### config.mk
export PLATFORM = asap7
export DESIGN_NAME = mem_dump_uart_tx
export DESIGN_NICKNAME = d
export VERILOG_FILES = /design/src/rtl/mem_dump_uart_tx.sv
export SDC_FILE = /design/constraint.sdc
export NUM_CORES = 1
export LEC_CHECK = 0
export ABC_AREA = 1
export BUFFER_PORTS_ARGS = -buffer_cell BUFx2_ASAP7_75t_R
export CORE_ASPECT_RATIO = 1.2
export CORE_UTILIZATION = 64
export CORNER = BC
export DETAILED_ROUTE_END_ITERATION = 10
export PLACE_DENSITY = 0.92
export SLEW_MARGIN = 5
export SYNTH_ARGS = -nofsm -noshare
export SYNTH_HDL_FRONTEND = slang
export SYNTH_SLANG_ARGS = --single-unit
### constraint.sdc
# times in ps, capacitances in fF
create_clock -name clk -period 460 [get_ports clk]
set_clock_uncertainty 5 [all_clocks]
set_input_delay 23 -clock clk [delete_from_list [all_inputs] [get_ports clk]]
set_output_delay 23 -clock clk [all_outputs]
set_load 3 [all_outputs]
### src/rtl/mem_dump_uart_tx.sv
// Purpose: read data-memory words and stream them out as 8N1 UART bytes, little-endian within each word.
// Latency: tx start bit 2 cycles after start; done after 40*CLKS_PER_BIT+2 cycles per word (1 cycle for a zero count).
// Backpressure: none; start is accepted only in IDLE and is dropped, not queued, while busy or in DONE.
module mem_dump_uart_tx #(
    parameter int CLKS_PER_BIT = 16,
    parameter int ADDR_WIDTH   = 5,
    parameter int COUNT_WIDTH  = 6
) (
    input  logic                   clk,
    input  logic                   rst,
    input  logic                   start,
    input  logic [ADDR_WIDTH-1:0]  base_addr,
    input  logic [COUNT_WIDTH-1:0] word_count,
    output logic                   mem_rd_en,
    output logic [ADDR_WIDTH-1:0]  mem_addr,
    input  logic [31:0]            mem_rdata,
    output logic                   tx,
    output logic                   busy,
    output logic                   done
);

    localparam int TW = (CLKS_PER_BIT > 1) ? $clog2(CLKS_PER_BIT) : 1;
    localparam logic [TW-1:0] T_LAST = TW'(CLKS_PER_BIT - 1);

    typedef enum logic [2:0] {
        ST_IDLE,
        ST_READ,
        ST_WAIT,
        ST_START_BIT,
        ST_DATA_BITS,
        ST_STOP_BIT,
        ST_DONE
    } state_t;

    state_t                 state, state_n;
    logic [TW-1:0]          timer, timer_n;
    logic [2:0]             bit_cnt, bit_cnt_n;
    logic [1:0]             byte_idx, byte_idx_n;
    logic [COUNT_WIDTH-1:0] words_left, words_left_n;
    logic [31:0]            word_sr, word_sr_n;
    logic                   tx_n, busy_n, done_n, rd_en_n;
    logic [ADDR_WIDTH-1:0]  addr_n;

    // State, counters and every output are registered here; reset parks the line idle-high.
    always_ff @(posedge clk or posedge rst) begin
        if (rst) begin
            state      <= ST_IDLE;
            timer      <= '0;
            bit_cnt    <= '0;
            byte_idx   <= '0;
            words_left <= '0;
            word_sr    <= '0;
            tx         <= 1'b1;
            busy       <= 1'b0;
            done       <= 1'b0;
            mem_rd_en  <= 1'b0;
            mem_addr   <= '0;
        end else begin
            state      <= state_n;
            timer      <= timer_n;
            bit_cnt    <= bit_cnt_n;
            byte_idx   <= byte_idx_n;
            words_left <= words_left_n;
            word_sr    <= word_sr_n;
            tx         <= tx_n;
            busy       <= busy_n;
            done       <= done_n;
            mem_rd_en  <= rd_en_n;
            mem_addr   <= addr_n;
        end
    end

    // Next-state and next-output logic; the word shift register drains LSB first so bytes leave little-endian.
    always_comb begin
        state_n      = state;
        timer_n      = timer;
        bit_cnt_n    = bit_cnt;
        byte_idx_n   = byte_idx;
        words_left_n = words_left;
        word_sr_n    = word_sr;
        tx_n         = tx;
        busy_n       = busy;
        done_n       = 1'b0;
        rd_en_n      = 1'b0;
        addr_n       = mem_addr;

        case (state)
            ST_IDLE: begin
                if (start) begin
                    busy_n       = 1'b1;
                    addr_n       = base_addr;
                    words_left_n = word_count;
                    timer_n      = '0;
                    if (word_count == '0) begin
                        state_n = ST_DONE;
                    end else begin
                        rd_en_n = 1'b1;
                        state_n = ST_READ;
                    end
                end
            end
            ST_READ: begin
                state_n = ST_WAIT;
            end
            ST_WAIT: begin
                // Synchronous RAM output is valid now, one cycle after the read strobe.
                word_sr_n  = mem_rdata;
                byte_idx_n = '0;
                bit_cnt_n  = '0;
                timer_n    = '0;
                tx_n       = 1'b0;
                state_n    = ST_START_BIT;
            end
            ST_START_BIT: begin
                if (timer == T_LAST) begin
                    timer_n   = '0;
                    bit_cnt_n = '0;
                    tx_n      = word_sr[0];
                    word_sr_n = {1'b0, word_sr[31:1]};
                    state_n   = ST_DATA_BITS;
                end else begin
                    timer_n = timer + TW'(1);
                end
            end
            ST_DATA_BITS: begin
                if (timer == T_LAST) begin
                    timer_n = '0;
                    if (bit_cnt == 3'd7) begin
                        tx_n    = 1'b1;
                        state_n = ST_STOP_BIT;
                    end else begin
                        bit_cnt_n = bit_cnt + 3'd1;
                        tx_n      = word_sr[0];
                        word_sr_n = {1'b0, word_sr[31:1]};
                    end
                end else begin
                    timer_n = timer + TW'(1);
                end
            end
            ST_STOP_BIT: begin
                if (timer == T_LAST) begin
                    timer_n = '0;
                    if (byte_idx != 2'd3) begin
                        // Next byte of the same word follows back to back.
                        byte_idx_n = byte_idx + 2'd1;
                        tx_n       = 1'b0;
                        state_n    = ST_START_BIT;
                    end else begin
                        words_left_n = words_left - COUNT_WIDTH'(1);
                        if (words_left > COUNT_WIDTH'(1)) begin
                            // READ+WAIT leave tx high for two cycles between words.
                            addr_n  = mem_addr + ADDR_WIDTH'(1);
                            rd_en_n = 1'b1;
                            state_n = ST_READ;
                        end else begin
                            done_n  = 1'b1;
                            busy_n  = 1'b0;
                            state_n = ST_DONE;
                        end
                    end
                end else begin
                    timer_n = timer + TW'(1);
                end
            end
            ST_DONE: begin
                // Arriving from STOP_BIT, done is already high; a zero-count start arrives with done low
                // and raises it here so busy gets its one cycle first.
                if (done) begin
                    state_n = ST_IDLE;
                end else begin
                    done_n = 1'b1;
                    busy_n = 1'b0;
                end
            end
            default: begin
                state_n = ST_IDLE;
            end
        endcase
    end

endmodule
# == Yosys cells after proc, flatten, opt, wreduce, memory -nomap -nowiden ==
# Cells that the tools add are included.
# word_totals
regBits,59
in_bits,46
out_inout_bits,9
word_cells,111
# classes
addsub,5
n_lt_le_gt_ge,1
eq_ne,21
muxes,56
n_reduce_logical,17
# ops
op,count
32-bit 2-to-1 mux,3
32-bit one-hot mux with 3 select lines,1
3-bit 2-to-1 mux,12
"2-bit inequality test, second input constant",13
3-bit one-hot mux with 7 select lines,1
5-bit 2-to-1 mux,4
1-bit 2-to-1 mux,19
6-bit 2-to-1 mux,3
"3-bit equality test, second input constant",4
4-bit one-hot mux with 3 select lines,1
6-bit one-hot mux with 2 select lines,1
6-bit AND reduction,2
5-bit one-hot mux with 2 select lines,1
5-bit AND reduction,2
3-bit one-hot mux with 3 select lines,1
3-bit nonzero test,3
4-bit 2-to-1 mux,2
4-bit AND reduction,2
"3-bit by 2-bit equality test with 1-bit output, second input constant",2
"6-bit by 1-bit greater-than comparator with 1-bit output, second input constant",1
6-bit zero test,1
"6-bit by 1-bit subtractor with 6-bit output, second input constant",1
"5-bit by 1-bit adder with 5-bit output, second input constant",1
"4-bit by 1-bit adder with 4-bit output, second input constant",1
15 further kinds,18

# == Depth between registers and ports, before layout ==
# Gate-level depths: netlist of run 1.
# logic_depth
ltp_word,5
mapped_depth,10
ltp_nobuf,8

# == Least setup slack after synthesis of run 1 ==
# OpenSTA, ideal clock, no wires.
# synth_timing
kind,register to register
start,register state[0]
end,register word_sr[10]
setup_ps,15.0
arrival_ps,198.5
required_time_ps,440.0
slack_ps,241.4
path_stages_with_launch,10
n_path_buf,2
period_less_slack_ps,218.6
cell_sequence,DFFASRHQNx1 > BUFx6f > NAND2x2 > NOR2x2 > OAI21x1 > NAND2x2 > INVx3 > NAND2x2 > BUFx12f > OAI21x1
# synth_via
elab_chain_cells,3
elab_cells_between_ends,9
classes_between,eq/ne (6); mux (1); reduce/logical (2)
# synth_rtl
item,line_no,text
from (decl),35,"state_t state, state_n;"
from (signal assigned),59,state <= state_n;
3-bit equality test / 3-bit by 2-bit equality test with 1-bit output (equally long branches),87,case (state)
2-bit inequality test (no line) / 3-bit nonzero test (equally long branches),--,
4-bit AND reduction (no line),--,
to (signal assigned),64,word_sr <= word_sr_n;
to (decl),40,"logic [31:0] word_sr, word_sr_n;"
# Parallel ways exist; a longest one is shown, timed or not.
# A chain may end at the register's enable or synchronous reset.

# == Final worst setup path of run 1 ==
# layout_timing
start,register state[0]
end,register word_sr[12]
# The elaborated chain is that of the path after synthesis.

==> results of run 1 <==
-- layout make-up --
| cell class | instances | area share |
|---|---|---|
| tap | 76 | 0.0310 |
| tie | 59 | 0.0361 |
| clock buffer | 13 | 0.0177 |
| inverter | 69 | 0.0442 |
| sequential | 59 | 0.313 |
| timing repair buffer | 102 | 0.105 |
| clock inverter | 3 | 0.00326 |
| multi-input combinational | 311 | 0.450 |
-- cell families (layout without fill, tap and decap cells) --
family | Yosys count | count (layout) | synth area share
simple gates | 148 | 148 | 0.235
xor+xnor | 9 | 9 | 0.0241
flops | 59 | 59 | 0.374
compound gates | 154 | 154 | 0.279
buf+inv | 88 | 187 | 0.0870
other cells | 1 | 59 | 0.000731
-- registers in the layout, indices dropped and copies added, names as in the netlist, 2 cells and up --
register    flops
words_left      6
bit_cnt         3
state           3
word_sr        32
byte_idx        2
mem_addr        5
timer           4
-- routing by layer --
layer | vias up | global-route usage
M1 | 1708 | -
M2 | 2311 | 0.220
M3 | 269 | 0.226
M4 | 42 | 0.0339
M5 | 0 | 0.0381
M6 | 0 | 0
M7 | - | 0
-- worst min-delay path: cells and delay by family --
family / cells / cell delay, ps
buffers and inverters: 1 / 13
and+or+nand+nor: 2 / 13
AOI/OAI and AO/OA: 2 / 22
-- worst paths after layout --
path / start / cells past startpoint / to / slack (ps)
worst max-delay path: state[0] / 8 / word_sr[12] / 115
worst min-delay path: word_count[0] / 5 / words_left[0] / 5
worst max register to register: state[0] / 8 / word_sr[12] / 115
worst min register to register: busy / 1 / busy / 34
max in group asynchronous: rst / 3 / word_sr[6] / 347
min in group asynchronous: rst / 2 / word_sr[8] / 13
-- power by group through the flow --
stage	Combinational, mW	Clock (mW)	Sequential, mW
3_3_place_gp	0.783	0	0.393
5_1_grt	0.849	0.145	0.395
6_report	0.811	0.138	0.389
3_5_place_dp	0.797	0	0.395
2_1_floorplan	0.768	0	0.378
4_1_cts	0.808	0.138	0.389
-- cell usage after synthesis (3+ instances only) --
cell                     count  share of area
NOR2x1_ASAP7_75t_R          69           0.10
DFFASRHQNx1_ASAP7_75t_R     59           0.37
AOI21x1_ASAP7_75t_R         10          0.019
XOR2x2_ASAP7_75t_R           7          0.019
NAND2x2_ASAP7_75t_R          7          0.017
NAND2x1_ASAP7_75t_R         46          0.067
AND2x2_ASAP7_75t_R           9          0.013
OAI21x1_ASAP7_75t_R         94           0.18
AO21x1_ASAP7_75t_R          43          0.063
BUFx2_ASAP7_75t_R           14          0.017
NAND3x1_ASAP7_75t_R          5          0.013
BUFx12f_ASAP7_75t_R          3          0.013
AND3x1_ASAP7_75t_R           4         0.0058
OA21x2_ASAP7_75t_R           5         0.0085
NOR3x1_ASAP7_75t_R           3         0.0080
INVx1_ASAP7_75t_R           64          0.047
INVx3_ASAP7_75t_R            3         0.0037
==> run summary, run 1 <==
status = finished clean
wire length on M4 = 120 um
Routed Antenna Nets = 0
initial cell density of the core = 0.667
final hold slack = 5.11 ps
worst hold-check path type = in2reg
WL/cell = 1.59 um
buffer depth of the longest clock path = 2
number of storage elements in the synthesis netlist = 59
core area = 89.8 um^2
Placed Cells = 632
Worst Setup Start Kind = register
Worst Max-Slew Pin Slew = 168 ps
number of failing setup endpoints in the final timing report = 0
final design area excluding fillers = 71.5 um^2
slowest cell delay on critical path = 71 ps
clock sinks = 59
num ports = 55
Sequential cell area = 22.4 um^2
final estimated routing congestion in global placement = 0.514
hold buffer count at CTS = 44
worst skew pair latency = 46 ps
final hold violation count = 0
area of the mapped netlist = 59.8 um^2
Max rail drop VDD = 5.97 mV
post-CTS setup buffer count = 0
detailed-route wire length = 1100 um
amount of wire on M3 after detailed routing = 592 um
setup repair after global routing missed its margin = false
number of global-route vias before repair = 4293
cell-by-cell listing of the critical path = NAND2x2, NOR2x2, INVx4, NOR2x1, BUFx3, INVx1, NAND2x2, OAI21x1
number of distinct library cell variants in the gate-level netlist after synthesis = 27
max_cap viols = 0
Critical Path Slowest Stage Cell = DFFASRHQNx1_ASAP7_75t_R
final antenna diode count = 0
half-perimeter wire length of the detailed placement result = 776 um
post-place setup slack = 129 ps
CP most frequent cell = NAND2x2_ASAP7_75t_R
fraction of synthesis flops using an asynchronous set or reset pin = 1.00
total of fill cells in the finished design = 428
standard-cell rows = 38
final worst slack = 115 ps
fraction of the cycle the final worst path needs = 0.750
clock tree from TritonCTS = built
Most used DFF post-synth = DFFASRHQNx1_ASAP7_75t_R
post-CTS resize count = 0
ratio of routed vias to standard cells = 6.26
YS warnings = 1
Vias = 4330
Syn Area/Cell = 0.130 um^2
number of search-and-repair iterations in the first detailed-routing pass = 2
number of H-tree levels = 3
share of layout cells above drive strength 1 = 0.253
Synth-to-Final Area Change = 19.6%
library cell used as clock root buffer = BUFx2_ASAP7_75t_R
number of nets in the layout = 657
combinational fraction of design power = 0.606
net switching power = 0.659 mW
non-filler cells, final = 692
cell-internal power = 0.678 mW
proportion of total power due to net switching = 0.493
total global routing track utilization = 0.106
buffers plus inverters on the worst setup path = 3
highest metal used = M5
Worst path top cell family by delay = simple AND/OR/NAND/NOR gates
remaining max-slew budget at the tightest pin = 0.474
gate count after technology mapping = 459
vertical die dimension = 12.6 um
Crit Path Class = reg2reg
top achievable clock speed = 2900 MHz
ratio of total power to cell area = 18700 mW/mm^2
count of buffers inserted at the top-level ports = 54
data required time at the worst endpoint = 485 ps
Static Leakage = 33.3 nW
final max-slew violation count = 0
Core Util, Final = 0.797
Num CTS Buffers = 9
largest fanout on the critical path = 34
count of unresolved DRC violations after routing = 0
area enclosed by the die boundary = 136 um^2
total power of the final layout = 1.34 mW
multi-input combinational cell area = 32.2 um^2
pin count of the biggest net entering global routing = 43
Worst Path Arrival = 370 ps
M2 layer wirelength in the final routing = 345 um
most frequent cells in the layout = 109 x BUFx2_ASAP7_75t_R, 94 x OAI21x1_ASAP7_75t_R, 69 x NOR2x1_ASAP7_75t_R
Worst setup EP type = register
Clock power frac = 0.103
CTS clock-pin slew for the worst setup and hold paths = 24 ps
proportion of synthesized chip area in sequential cells = 0.374
total overflow reported by the global router = 0
DRC violation total after the first TritonRoute iteration = 94
Die X-Extent = 10.8 um
cell area after placement = 66.8 um^2
sequential share of power = 0.291
total negative slack for setup checks = 0 ps
shortest period the worst path allows = 345 ps
wire length of the first global-routing pass = 1880 um
most common library cell in the layout ignoring fill and taps = BUFx2_ASAP7_75t_R
Power figures use the tool's default switching activity.
==> run 2: changes to the inputs <==
CORE_UTILIZATION = 59   (was 64)
PLACE_DENSITY = 0.86   (was 0.92)
clock period = 361 ps   (was 460 ps; I/O delays follow)
==> run 2 against run 1 <==
Register-to-register slack got worse by 37 ps. Sequential power increased by 28%. Maximum frequency rose by 22%. Hold slack got worse by 3.5 ps. Die area increased by 7.0%. Largest power group unchanged.
==> run summary, run 2 (synthesis gave the netlist of run 1 again) <==
reg-to-reg setup timing slack = 78 ps
post-CTS resize count = 0
final max-slew violation count = 0
wire length of the first global-routing pass = 1800 um
final design area excluding fillers = 72.2 um^2
pin count of the biggest net entering global routing = 39
Max rail drop VDD = 7.14 mV
number of search-and-repair iterations in the first detailed-routing pass = 4
fraction of the cycle the final worst path needs = 0.785
status = finished clean
detailed-route wire length = 1030 um
WL/cell = 1.47 um
area enclosed by the die boundary = 146 um^2
cell-by-cell listing of the critical path = NOR3x1, NAND2x1, NAND2x2, NOR2x2, INVx3, NAND2x1, OAI21x1
wire length on M4 = 78 um
shortest period the worst path allows = 283 ps
non-filler cells, final = 698
max_cap viols = 0
Worst setup EP type = register
DRC violation total after the first TritonRoute iteration = 83
Routed Antenna Nets = 0
Sequential cell area = 22.4 um^2
buffer depth of the longest clock path = 2
final estimated routing congestion in global placement = 0.554
data required time at the worst endpoint = 396 ps
M3 track demand over resource in global routing = 0.216
Clock power frac = 0.117
Top reg by flops = word_sr
Worst Max-Slew Pin Slew = 159 ps
share of layout cells above drive strength 1 = 0.257
ratio of routed vias to standard cells = 6.04
setup repair after global routing missed its margin = false
total of fill cells in the finished design = 515
amount of wire on M3 after detailed routing = 578 um
Die X-Extent = 11.2 um
Critical R2R Launch = state[2]
Vias = 4213
ratio of total power to cell area = 23900 mW/mm^2
Worst Hold Depth = 5
number of nets in the layout = 659
sequential share of power = 0.288
final hold violation count = 0
most common library cell in the layout ignoring fill and taps = BUFx2_ASAP7_75t_R
total global routing track utilization = 0.0930
Crit Reg-Reg Endpoint = words_left[5]
multi-input combinational cell area = 32.2 um^2
worst hold-check path type = in2reg
Critical Path Slowest Stage Cell = DFFASRHQNx1_ASAP7_75t_R
count of unresolved DRC violations after routing = 0
cell area after placement = 67.1 um^2
top achievable clock speed = 3530 MHz
clock sinks = 59
CP most frequent cell = NAND2x1_ASAP7_75t_R
post-CTS setup buffer count = 0
startpoint of the most critical hold path = mem_rdata[5]
path depth of the worst reg2reg path = 7
total negative slack for setup checks = 0 ps
num ports = 55
final antenna diode count = 0
largest registers in the final layout = word_sr x32, words_left x6, mem_addr x5
final hold slack = 1.61 ps
M4 usage in global routing = 0.0284
worst min-delay path endpoint = word_sr[5]
proportion of total power due to net switching = 0.484
Static Leakage = 33.9 nW
library cell used as clock root buffer = BUFx4_ASAP7_75t_R
most frequent cells in the layout = 101 x BUFx2_ASAP7_75t_R, 94 x OAI21x1_ASAP7_75t_R, 69 x NOR2x1_ASAP7_75t_R
initial cell density of the core = 0.607
flip-flop count of the largest register after layout = 32
core area = 98.6 um^2
grt peak-use layer = M3
net switching power = 0.835 mW
vertical die dimension = 13.0 um
slowest cell delay on critical path = 74 ps
remaining max-slew budget at the tightest pin = 0.505
M2 layer wirelength in the final routing = 342 um
worst skew pair latency = 46 ps
count of buffers inserted at the top-level ports = 54
clock tree from TritonCTS = built
Worst Path Arrival = 319 ps
Synth-to-Final Area Change = 20.6%
number of H-tree levels = 3
combinational fraction of design power = 0.595
Num CTS Buffers = 9
total overflow reported by the global router = 0
global-route M2 utilization = 0.180
Worst Setup Start Kind = register
Placed Cells = 637
largest fanout on the critical path = 14
standard-cell rows = 40
CTS clock-pin slew for the worst setup and hold paths = 16 ps
cell-internal power = 0.891 mW
Crit Path Class = reg2reg
number of global-route vias before repair = 4300
number of failing setup endpoints in the final timing report = 0
half-perimeter wire length of the detailed placement result = 736 um
## run 2: power by group through the flow
stage	combinational, mW	clock (mW)	sequential (mW)
after floorplan	0.979	0	0.482
after global placement	1.00	0	0.501
after detailed placement	1.01	0	0.504
after CTS	1.03	0.202	0.498
after global routing	1.07	0.210	0.505
final	1.03	0.201	0.498
## run 2: worst max path at each step
| stage | startpoint | to | slack [ps] | depth (start not counted) |
|---|---|---|---|---|
| floorplan | state[0] | word_sr[10] | 142 | 9 |
| global placement | state[2] | words_left[4] | 89 | 7 |
| detailed placement | state[2] | words_left[5] | 83 | 7 |
| CTS | state[2] | words_left[5] | 79 | 7 |
| global route | state[2] | words_left[5] | 67 | 7 |
| finish | state[2] | words_left[5] | 78 | 7 |
## run 2: area by class of cell
type | instances | area share
multi-input combinational | 311 | 0.447
clock inverter | 3 | 0.00323
timing repair buffer | 104 | 0.107
inverter | 69 | 0.0440
sequential | 59 | 0.310
clock buffer | 13 | 0.0212
tie | 59 | 0.0358
tap | 80 | 0.0323
## run 2: per-layer routing
metal / vias up / part of all wire
M4: 39 / 0.076
M1: 1712 / -
M6: 0 / 0
M2: 2276 / 0.33
M3: 186 / 0.56
M5: 0 / 0.026
M7: - / 0
## run 2: through the flow
step                utilization  power [mW]  setup slack (ps)
floorplan                     -        1.46               142
global placement          0.681        1.50              89.3
detailed placement        0.681        1.52              83.3
CTS                       0.732        1.73              78.9
global route              0.732        1.79              67.4
finish                    0.732        1.73              77.7
## run 2: worst max-delay path, delay by kind of cell, from the launching register on
kind / cells / cell delay [ps]
AND/OR/NAND/NOR: 5 / 166
buffers and inverters: 1 / 19
flip-flops: 1 / 74
AO/OA/AOI/OAI: 1 / 10
## run 2: timing repair
item,in CTS,in global routing
endpoints found under the setup margin,0,0
hold buffers,45,0
hold endpoints to repair,76,0
==> run 3: changes to the inputs <==
CORE_UTILIZATION = 54   (was 59)
PLACE_DENSITY = 0.83   (was 0.86)
clock period = 240 ps   (was 361 ps; I/O delays follow)
==> run 3 against run 2 <==
Hold slack worse by 0.067 ps. Sequential power up 48%. First-iteration DRC count up 9.6%. Largest cell class unchanged. Via count up 8.6%. Utilization down 2.5 points. Non-clock buffer count up 56. Critical path type unchanged.
==> run summary, run 3 (synthesis gave the netlist of run 1 again) <==
combinational fraction of design power = 0.612
pin count of the biggest net entering global routing = 43
half-perimeter wire length of the detailed placement result = 782 um
num ports = 55
CTS clock-pin slew for the worst setup and hold paths = 15 ps
most common library cell in the layout ignoring fill and taps = BUFx2_ASAP7_75t_R
Worst Max-Slew Pin Slew = 109 ps
final estimated routing congestion in global placement = 0.539
worst skew pair latency = 45 ps
post-CTS resize count = 0
final max-slew violation count = 0
Clock power frac = 0.111
final antenna diode count = 0
buffers plus inverters on the worst setup path = 1
slowest cell delay on critical path = 54 ps
worst hold-check path type = in2reg
setup repair after global routing missed its margin = false
most frequent cells in the layout = 143 x BUFx2_ASAP7_75t_R, 94 x OAI21x1_ASAP7_75t_R, 69 x NOR2x1_ASAP7_75t_R
wire length of the first global-routing pass = 1970 um
Die X-Extent = 11.6 um
status = finished clean
total overflow reported by the global router = 0
Static Leakage = 37.2 nW
total global routing track utilization = 0.0948
Max rail drop VDD = 12.5 mV
final hold slack = 1.54 ps
total negative slack for setup checks = 0 ps
ratio of routed vias to standard cells = 6.04
Crit Path Class = reg2reg
standard-cell rows = 42
Vias = 4576
clock sinks = 59
final hold violation count = 0
count of buffers inserted at the top-level ports = 54
share of layout cells above drive strength 1 = 0.318
WL/cell = 1.47 um
Top reg by flops = word_sr
sequential share of power = 0.276
DRC violation total after the first TritonRoute iteration = 91
buffer depth of the longest clock path = 2
area enclosed by the die boundary = 157 um^2
fraction of the cycle the final worst path needs = 0.960
clock tree from TritonCTS = built
detailed-route wire length = 1120 um
max_cap viols = 0
ratio of total power to cell area = 34700 mW/mm^2
number of failing setup endpoints in the final timing report = 0
net switching power = 1.27 mW
library cell used as clock root buffer = BUFx4_ASAP7_75t_R
Worst path top cell family by delay = simple AND/OR/NAND/NOR gates
Worst setup EP type = register
cell-by-cell listing of the critical path = NOR2x1, NAND2x2, NAND2x1, NAND2x2, NOR2x2, BUFx3, NOR2x1, AO21x1
remaining max-slew budget at the tightest pin = 0.659
flip-flop count of the largest register after layout = 32
initial cell density of the core = 0.552
vertical die dimension = 13.5 um
Routed Antenna Nets = 0
largest registers in the final layout = word_sr x32, words_left x6, mem_addr x5
Worst Setup Start Kind = register
Worst Path Arrival = 257 ps
number of search-and-repair iterations in the first detailed-routing pass = 2
core area = 108 um^2
data required time at the worst endpoint = 267 ps
total of fill cells in the finished design = 526
total power of the final layout = 2.66 mW
number of H-tree levels = 3
shortest period the worst path allows = 230 ps
proportion of total power due to net switching = 0.475
Synth-to-Final Area Change = 28.1%
top achievable clock speed = 4340 MHz
count of unresolved DRC violations after routing = 0
Critical Path Slowest Stage Cell = DFFASRHQNx1_ASAP7_75t_R
largest fanout on the critical path = 6
Num CTS Buffers = 9
number of nets in the layout = 715
number of global-route vias before repair = 4555
cell-internal power = 1.40 mW
-- run 3: changes by cell type in the layout (fill, tap and decap cells not counted), sizes merged --
cell / before / now
BUF: 117 / 174
INV: 72 / 70
-- run 3: metal layers --
layer / vias up / wire length, um / track usage
M4: 37 / 85 / 0.0245
M6: 0 / 0 / 0
M7: - / 0 / 0
M3: 246 / 606 / 0.210
M5: 0 / 32 / 0.0291
M1: 1823 / - / -
M2: 2470 / 391 / 0.197
-- run 3: final timing paths --
check	startpoint	end	slack, ps	cells past startpoint
worst min register to register	busy	busy	33	1
worst max-delay path	timer[0]	words_left[2]	10	8
min in group asynchronous	rst	word_sr[16]	4	4
worst min-delay path	base_addr[1]	mem_addr[1]	2	5
max in group asynchronous	rst	word_sr[27]	162	5
worst max register to register	timer[0]	words_left[2]	10	8
-- run 3: power groups by stage --
stage / logic (mW) / registers, mW / clock network [mW]
6_report: 1.63 / 0.735 / 0.297
3_3_place_gp: 1.56 / 0.744 / 0
4_1_cts: 1.62 / 0.741 / 0.301
5_1_grt: 1.71 / 0.747 / 0.311
3_5_place_dp: 1.58 / 0.749 / 0
2_1_floorplan: 1.47 / 0.725 / 0
-- run 3: area by class of cell --
| class | instances | area, um^2 | share of cell area |
|---|---|---|---|
| Multi-Input combinational cell | 311 | 32.2 | 0.420 |
| Sequential cell | 59 | 22.4 | 0.292 |
| Timing Repair Buffer | 160 | 12.1 | 0.158 |
| Inverter | 69 | 3.18 | 0.0415 |
| Tie cell | 59 | 2.58 | 0.0337 |
| Tap cell | 84 | 2.45 | 0.0320 |
| Clock buffer | 14 | 1.65 | 0.0215 |
| Clock inverter | 1 | 0.0729 | 0.000951 |
-- run 3: metrics by stage --
step / util / std cells / setup slack [ps] / cell area [um^2]
detailed placement: 0.631 / 653 / 6.90 / 68.4
global placement: 0.631 / 653 / 12.0 / 68.4
CTS: 0.705 / 755 / 3.16 / 76.5
finish: 0.707 / 757 / 9.63 / 76.6
floorplan: - / 517 / 21.4 / 62.4
global route: 0.707 / 757 / 2.86 / 76.6
-- run 3: worst min-delay path: stages --
cell and delay [ps]:
BUFx2_ASAP7_75t_R 10, BUFx2_ASAP7_75t_R 12, AO21x1_ASAP7_75t_R 15, NAND2x1_ASAP7_75t_R 9, NAND2x1_ASAP7_75t_R 7
-- run 3: what timing repair did --
action / CTS / global route
hold endpoints to repair: 71 / 0
setup buffers: 0 / 2
setup endpoints to repair: 0 / 28
hold buffers: 87 / 0
